**config.mk**
```make
export PLATFORM = ihp-sg13g2
export DESIGN_NAME = logic_accum
export DESIGN_NICKNAME = d
export VERILOG_FILES = /design/src/rtl/logic_accum_pkg.sv /design/src/rtl/logic_op.sv /design/src/rtl/logic_accum.sv
export SDC_FILE = /design/constraint.sdc
export NUM_CORES = 1
export LEC_CHECK = 0
export ABC_AREA = 1
export BUFFER_PORTS_ARGS = -buffer_cell sg13g2_buf_2
export CORE_ASPECT_RATIO = 0.9
export CORE_MARGIN = 17
export CORE_UTILIZATION = 48
export DETAILED_ROUTE_END_ITERATION = 7
export PLACE_DENSITY = 0.7
export SLEW_MARGIN = 20
export SYNTH_ARGS = -nofsm -noshare
export SYNTH_HDL_FRONTEND = slang
export SYNTH_SLANG_ARGS = --single-unit
```
**constraint.sdc**
```tcl
create_clock -name clk -period 1.45 [get_ports clk]
set_input_delay 0.145 -clock clk [delete_from_list [all_inputs] [get_ports clk]]
set_output_delay 0.145 -clock clk [all_outputs]
set_load 0.01 [all_outputs]
```
**src/rtl/logic_accum_pkg.sv**
```systemverilog
// Shared types for the bitwise logic accumulator: operation codes and FSM states.
package logic_accum_pkg;

    typedef enum logic [1:0] {
        OP_AND  = 2'd0,
        OP_OR   = 2'd1,
        OP_XOR  = 2'd2,
        OP_NAND = 2'd3
    } op_e;

    typedef enum logic [1:0] {
        S_IDLE  = 2'd0,
        S_ACCUM = 2'd1,
        S_HOLD  = 2'd2
    } state_e;

endpackage

```
**src/rtl/logic_op.sv**
```systemverilog
// Combinational op unit: single-beat result, base-op reduction of the operands,
// and the running accumulator folded with that reduction.
module logic_op
    import logic_accum_pkg::*;
#(
    parameter int WIDTH = 8
) (
    input  logic [WIDTH-1:0] a,
    input  logic [WIDTH-1:0] b,
    input  logic [WIDTH-1:0] acc,
    input  logic [1:0]       op,
    output logic [WIDTH-1:0] beat,
    output logic [WIDTH-1:0] base,
    output logic [WIDTH-1:0] acc_next
);

    // NAND bursts accumulate with AND; the final inversion happens in the top.
    always_comb begin
        beat     = '0;
        base     = '0;
        acc_next = '0;
        case (op_e'(op))
            OP_AND: begin
                base     = a & b;
                beat     = base;
                acc_next = acc & base;
            end
            OP_OR: begin
                base     = a | b;
                beat     = base;
                acc_next = acc | base;
            end
            OP_XOR: begin
                base     = a ^ b;
                beat     = base;
                acc_next = acc ^ base;
            end
            OP_NAND: begin
                base     = a & b;
                beat     = ~base;
                acc_next = acc & base;
            end
            default: begin
                base     = '0;
                beat     = '0;
                acc_next = '0;
            end
        endcase
    end

endmodule

```
**src/rtl/logic_accum.sv**
```systemverilog
// Bitwise logic accumulator: per-item or burst-accumulated AND/OR/XOR/NAND
// with valid/ready handshakes on both sides.
//
//  state   | meaning
//  S_IDLE  | waiting for first beat of an item or burst
//  S_ACCUM | burst open, folding further beats into acc with the latched op
//  S_HOLD  | result presented, waiting for out_ready
module logic_accum
    import logic_accum_pkg::*;
#(
    parameter int WIDTH = 8,
    parameter int CNT_W = 8
) (
    input  logic             clk,
    input  logic             rst_n,
    input  logic             in_valid,
    output logic             in_ready,
    input  logic [WIDTH-1:0] in_a,
    input  logic [WIDTH-1:0] in_b,
    input  logic [1:0]       in_op,
    input  logic             in_mode,
    input  logic             in_last,
    output logic             out_valid,
    input  logic             out_ready,
    output logic [WIDTH-1:0] out_y,
    output logic             out_zero,
    output logic [CNT_W-1:0] out_count
);

    localparam logic [CNT_W-1:0] CNT_ONE = {{(CNT_W-1){1'b0}}, 1'b1};
    localparam logic [CNT_W-1:0] CNT_MAX = {CNT_W{1'b1}};

    state_e           state_q;
    state_e           state_d;
    op_e              op_q;
    op_e              op_sel;
    logic [WIDTH-1:0] acc_q;
    logic [WIDTH-1:0] y_q;
    logic             zero_q;
    logic [CNT_W-1:0] cnt_q;
    logic [WIDTH-1:0] beat;
    logic [WIDTH-1:0] base;
    logic [WIDTH-1:0] acc_next;
    logic [WIDTH-1:0] y_d;
    logic [CNT_W-1:0] cnt_d;
    logic             accept;

    assign accept = in_valid && in_ready;
    assign op_sel = (state_q == S_ACCUM) ? op_q : op_e'(in_op);

    logic_op #(
        .WIDTH (WIDTH)
    ) u_op (
        .a        (in_a),
        .b        (in_b),
        .acc      (acc_q),
        .op       (op_sel),
        .beat     (beat),
        .base     (base),
        .acc_next (acc_next)
    );

    always_ff @(posedge clk or negedge rst_n) begin
        if (!rst_n) begin
            state_q <= S_IDLE;
        end else begin
            state_q <= state_d;
        end
    end

    always_comb begin
        state_d = state_q;
        case (state_q)
            S_IDLE: begin
                if (accept) begin
                    state_d = (!in_mode || in_last) ? S_HOLD : S_ACCUM;
                end
            end
            S_ACCUM: begin
                if (accept && in_last) begin
                    state_d = S_HOLD;
                end
            end
            S_HOLD: begin
                if (out_ready) begin
                    state_d = S_IDLE;
                end
            end
            default: state_d = S_IDLE;
        endcase
    end

    always_comb begin
        in_ready  = (state_q != S_HOLD);
        out_valid = (state_q == S_HOLD);
    end

    // A first beat's result equals the single-beat value in either mode.
    always_comb begin
        y_d   = beat;
        cnt_d = CNT_ONE;
        if (state_q == S_ACCUM) begin
            y_d   = (op_q == OP_NAND) ? ~acc_next : acc_next;
            cnt_d = (cnt_q == CNT_MAX) ? cnt_q : cnt_q + CNT_ONE;
        end
    end

    always_ff @(posedge clk or negedge rst_n) begin
        if (!rst_n) begin
            acc_q  <= '0;
            op_q   <= OP_AND;
            y_q    <= '0;
            zero_q <= 1'b1;
            cnt_q  <= '0;
        end else if (accept) begin
            if (state_q == S_IDLE) begin
                acc_q <= base;
                op_q  <= op_e'(in_op);
            end else begin
                acc_q <= acc_next;
            end
            y_q    <= y_d;
            zero_q <= (y_d == '0);
            cnt_q  <= cnt_d;
        end
    end

    assign out_y     = y_q;
    assign out_zero  = zero_q;
    assign out_count = cnt_q;

endmodule

```
; ---- Yosys cells after proc, flatten, opt, wreduce, memory -nomap -nowiden
; Cells that the tools add are included.
[word_totals]
ff_bits = 29
inputBits = 24
out_inout_bits = 19
wordCells = 52
[classes]
n_addsub = 1
n_eq_ne = 12
n_mux = 14
bitwise = 8
reduce_logical = 11
[op_table]
columns = op, count
row1 = $pmux W8 S3, 2
row2 = $mux W8, 5
row3 = $pmux W8 S4, 1
row4 = $and A8 B8 Y8, 2
row5 = $not A8 Y8, 2
row6 = $or A8 B8 Y8, 2
row7 = $xor A8 B8 Y8, 2
row8 = $mux W2, 5
row9 = $add A8 B1 Y8 const B, 1
row10 = $eq A2 B2 Y1 const B, 4
row11 = $eq A8 B8 Y1 const B, 1
row12 = $logic_not A8 Y1, 1
row13 = $ne A2 B2 Y1 const B, 4
row14 = $pmux W2 S3, 1
row15 = $eq A2 B1 Y1 const B, 2
row16 = $logic_not A2 Y1, 2
row17 = $reduce_and A2 Y1, 2
row18 = $reduce_and A3 Y1, 1
row19 = $logic_and A1 B1 Y1, 2
row20 = $ne A2 B1 Y1 const B, 1
row21 = $reduce_or A2 Y1, 1
row22 = $logic_not A1 Y1, 1
row23 = $logic_or A1 B1 Y1, 1

; ---- Depth between registers and ports, before layout
[depth]
depth_word = 9
depth_mapped = 17

; ---- Modules after synthesis
; A second synthesis with hierarchy kept.
[unflattened]
cells_unflattened = 332
hier_area_um2 = 4118.3
[modules_own_cells]
columns = module, n_inst, cells_each, area_each_um2, seq_area_each_um2
row1 = logic_accum, 1, 201, 2926.2, 1420.7
row2 = logic_op, 1, 131, 1192.1, 0.0

; ---- Worst setup path after synthesis
; OpenSTA, ideal clock, no wires.
[synth_timing]
path_type = register to register
startpoint = reg state_q[0]
endpoint = reg zero_q (netlist: out_zero)
setup_ns = 0.121
t_arrival_ns = 1.160
t_required_ns = 1.329
path_slack_ns = 0.169
path_stages_with_launch = 18
path_buffers = 2
synth_period_minus_slack_ns = 1.281
cell_sequence = dfrbpq_1 > inv_2 > nor2_2 > buf_8 > nand2b_2 > nand2_2 > nand2_2 > nand2_2 > buf_8 > nand2_1 > nand2_2 > nand2_2 > nand2_1 > nand3_1 > nand2_2 > nand2_2 > nor2_2 > a21oi_2
[synth_via]
elab_chain_cells = 9
elab_cells_between_ends = 15
cone_classes = 5 x eq/ne / 5 x mux / 1 x bitwise / 4 x reduce/logical
[synth_lines]
columns = item, line_no
row1 = start: declaration, logic_accum.sv:33  ; state_e state_q;
row2 = start signal: assignment, logic_accum.sv:67  ; state_q <= state_d;
row3 = $eq A2 B1 Y1, "logic_accum.sv:49, logic_accum.sv:102"
row4 = $mux W2, logic_accum.sv:49  ; assign op_sel = (state_q == S_ACCUM) ? op_q : op_e'(in_op);
row5 = $eq A2 B2 Y1 / $logic_not A2 Y1 (equally long branches), logic_op.sv:22  ; case (op_e'(op))
row6 = $reduce_or A2 Y1 (no source line), -
row7 = $pmux W8 S3, logic_op.sv:22
row8 = $not A8 Y8, logic_accum.sv:103  ; y_d = (op_q == OP_NAND) ? ~acc_next : acc_next;
row9 = $mux W8, logic_accum.sv:103
row10 = $mux W8, logic_accum.sv:102  ; if (state_q == S_ACCUM) begin
row11 = $logic_not A8 Y1, logic_accum.sv:123  ; zero_q <= (y_d == '0);
row12 = end signal: assignment, logic_accum.sv:123
row13 = end: declaration, logic_accum.sv:39  ; logic zero_q;
; Parallel ways exist; a longest one is shown, timed or not.
; A chain may end at the register's enable or synchronous reset.

; ---- Worst setup path in the final report
; Ends and elaborated chain as after synthesis.

==> results <==
- The die outline width is 132.2 um.
- The peak ir drop on the vdd network is 13.00 mV.
- The destination of the worst hold path is state_q[1].
- The total overflow left after global routing is 0.
- The post-detailed-route wirelength per cell is 21.29 um.
- The area used by multi-input combinational logic is 2415 sq um.
- Sequential elements use 34.09% of the synthesized area.
- The post-CTS clock slew at the launch and capture registers of the worst setup and hold paths is 0.04 ns.
- The remaining design rule violation count is 0.
- Ranked by total cell area, the synthesized netlist is headed by dfrbpq_1 34%, nand2_1 12%, nand3_1 11%, nand2_2 11%, a21oi_1 7.0%.
- By area, the combinational part of the netlist is dominated by simple AND/OR/NAND/NOR gates.
- Yosys instantiated no cell more often than nand2_1.
- The remaining antenna violation count after routing is 0.
- The clock tree synthesis step divided the H-tree into 3 levels.
- The gate count of the mapped netlist is 345.
- 0 antenna diodes ended up in the layout.
- In the synthesized netlist, mux cells make up 0% of the area.
- At the worst endpoint, the arrival time is 1.52 ns.
- The kind of end point of the critical path is a flip-flop.
- The post-synthesis instance area is 4168 sq um.
- The number of antenna violations at the first check in global routing is 0.
- The number of different library cells in the post-synthesis netlist is 26.
- Detailed routing placed a total of 4257 um of wire on Metal3.
- The clock passes through at most 2 buffers.
- Setup repair after global routing could not meet its margin everywhere.
- The startpoint of the most critical register-to-register path is state_q[0].
- TritonCTS built the clock tree.
- Global routing consumed, over all layers together, 7.798% of the routing resources.
- The number of nets handed over by synthesis was 369.
- The number of cells on the worst reg-to-reg path is 17.
- The number of nets at the end of the flow is 469.
- In this run, CTS created clock tree buffers numbering 9.
- The start point of the worst min-delay path is out_ready.
- The critical path is of the flip-flop to flip-flop type.
- The number of register bits inferred by synthesis is 29.
- Entering global routing, the biggest net connects 9 pins.
- The later-pin clock latency in the skew report is 0.22 ns.
- The simple-gate share of the synthesized area is 46.06%.
- The synthesized-area fraction occupied by xor and xnor cells is 0%.
- The number of rows created at floorplan is 22.
- The design area is 5106 sq um.
- The final layout contains routed wiring with a total length of 9494 um.
- Walking the worst path, the cells encountered are inv_2, nor2_2, buf_1, nand2b_2, nand2_2, nand2_2, nand2_2, buf_8, nand2_1, nand2_2, nand2_2, nor2_1, nor2_2, nor2b_2, nand2_2, nor2_2, a21oi_2.
- In this run, the number of DRC markers left after iteration 0 of detailed routing was 114.
- The internal reg-to-reg setup slack is 0.03 ns.
- The count of TritonRoute iterations in the first routing pass is 4.
- The most used flip-flop cell after synthesis is dfrbpq_1.
- The count of endpoints failing setup in the final report is 0.
- The total count of hold-check failures in the final report came to 0.
- The growth of design area from synthesis to finish is 22.51%.
- The count of input and output buffers is 42.
- The largest single stage delay on the critical path is 0.21 ns.
- In this run the biggest area consumer among cell types represents 34.09% of the synthesized area.
- The routed layout has 2,515 vias.
- The average instance area after synthesis is 12.08 sq um.
- The number of synthesis warnings is 1.
- Dividing total power by cell area gives a power density of 891.7 nW/um^2.
- The path class of the tightest hold or removal check is primary input to flip-flop.
- The max-fanout violation count was 0.
- The number of stages on the worst hold path is 3.
- For this design the static power due to leakage is 214.2 nW.
- For this run, the number of standard cells in the final layout without fillers is 446.
- In this run the critical register-to-register path is captured at out_zero.
- The via count of the first global-routing pass is 2,400.
- The library cell used as clock root buffer is buf_4.
- Clock skew on the completed layout was measured at 0.007042 ns.
- Pin placement for this block handled 43 I/O pins.
- The via-per-instance ratio is 5.639.
- The design received a total of 0 well taps at floorplan.
- dfrbpq_1 takes more of the synthesized area than any other cell.
- The worst max-slew margin expressed relative to the limit is 90.11%.
- The total count of max-transition violations in the final report is 0.
- In the synthesized netlist, the cells that appear most often are 71 x nand2_1, 51 x nand3_1, 42 x nand2_2.
- The worst slack at placement is 0.005927 ns.
- After layout, the worst path uses 97.69% of the clock period.
- For the worst setup path, the data required time is 1.55 ns.
- After floorplanning, the core was sized to cover 8143 sq um.
- The HPWL after detailed placement is 7169 um.
- The Metal4 wire length is 445 um.
- Summing the areas of all compound-gate instances in the mapped netlist gives 10.62% of the synthesized area.
- STA classifies the critical path startpoint as a flip-flop.
- The fmax is 706.0 MHz.
- The clock net in this run drives a total of 29 sinks.
- For this block, wires on Metal2 add up to 4789 um.
- Measured on the finished design, the core utilization comes to 62.70%.
- The count of max-cap constraint violations is 0.
- The least setup slack across all paths after layout is 0.03355 ns.
- The fill cell total of the finished layout is 475.
- In this run the worst path has a maximum fanout of 5.
- The time the final worst path needs with I/O delays and setup is 1.416 ns.
- At the end of routability-driven placement, the weighted congestion stood at 0.4752.
- The cell seen most often among critical-path stages is nand2_2.
- The largest individual stage delay along the critical path comes from the cell dfrbpq_2.
- Once the floorplan was initialized, standard cells occupied 51.18% of the core.
- Once placement completed, the tool counted placed cells totaling 406.
- The slew of the pin with the lowest slew margin is 0.2481 ns.
- The post-placement cell area is 4654 sq um.
- The global-route wire length before repair is 14,370 um.
- The floorplan step defined a die boundary enclosing 16,180 sq um.
- The run finished with clean final reports.
- The proportion of layout cells with a drive suffix above 1 is 29.60%.
- The sequential cell area in the final layout is 1426 sq um.
- The die span in y is 122.4 um.
[kinds of logic (layout without fill, tap and decap cells)]
group	Yosys count	in the layout
simple gates	218	218
compound gates	47	47
buf+inv	51	152
flops	29	29
[registers in the layout, summed over array words and instances, names as in the netlist]
name	count
state_q	2
out_count	8
out_zero	1
op_q	2
out_y	8
acc_q	8
[metrics by stage]
step / hold slack, ns / TNS [ns] / power (mW)
2_1_floorplan: 0.2420 / 0 / 3.195
3_3_place_gp: 0.2924 / 0 / 3.744
3_5_place_dp: 0.2921 / 0 / 3.792
4_1_cts: 0.1123 / 0 / 4.247
5_1_grt: 0.1118 / -0.2008 / 4.887
6_report: 0.1209 / 0 / 4.553
[where the power goes]
part / internal [mW] / switching (mW)
Combinational: 0.995 / 1.47
Sequential: 1.51 / 0.126
Clock: 0.233 / 0.213
Total: 2.74 / 1.81
[worst max-delay path by stage]
stage / from / to / cells past startpoint
after floorplan: state_q[0] / out_zero / 17
after detailed placement: state_q[1] / out_zero / 15
after global placement: state_q[0] / out_zero / 16
after CTS: state_q[1] / out_zero / 15
final: state_q[0] / out_zero / 17
after global routing: state_q[0] / out_zero / 17
[cells in the final DEF (no fill, tap or decap)]
master,count
buf_8,5
a21oi_2,2
nand2b_2,2
buf_2,42
inv_2,4
nor2b_2,2
a221oi_1,1
nor3_1,4
nand3b_1,3
nor2_2,7
dfrbpq_1,26
a22oi_1,1
nor4_2,1
buf_4,10
a21oi_1,31
nand2_2,53
and2_1,3
inv_1,40
nand2_1,60
nand2b_1,3
nor2_1,29
o21ai_1,11
a21o_1,1
dfrbpq_2,3
buf_1,50
inv_4,1
nand3_1,51
[cell type report]
type | count | share of cell area, %
Multi-Input combinational cell | 265 | 47.30
Sequential cell | 29 | 27.93
Inverter | 42 | 4.726
Timing Repair Buffer | 98 | 17.16
Clock inverter | 3 | 0.3198
Clock buffer | 9 | 2.559
[worst max-delay path: cells and delay by family (launching register included)]
family                 cells  cell delay, ns
buffers and inverters      3            0.23
flip-flops                 1            0.21
AO/OA/AOI/OAI              1            0.05
AND/OR/NAND/NOR           13            0.81
[routing by layer]
layer | GRT usage [%] | up-vias | share of wire, %
Metal2 | 18.84 | 1095 | 50
Metal5 | 0 | - | 0.021
Metal3 | 12.82 | 80 | 45
Metal4 | 0.1977 | 2 | 4.7
Metal1 | - | 1338 | -
[what timing repair did]
| action | 4_1_cts | 5_1_grt |
|---|---|---|
| pin swaps | 0 | 18 |
| setup endpoints to repair | 1 | 9 |
| hold buffers | 0 | 0 |
| gates resized for setup | 1 | 21 |
| setup buffers | 0 | 28 |
Note: power is estimated with default switching activity, not from simulation.
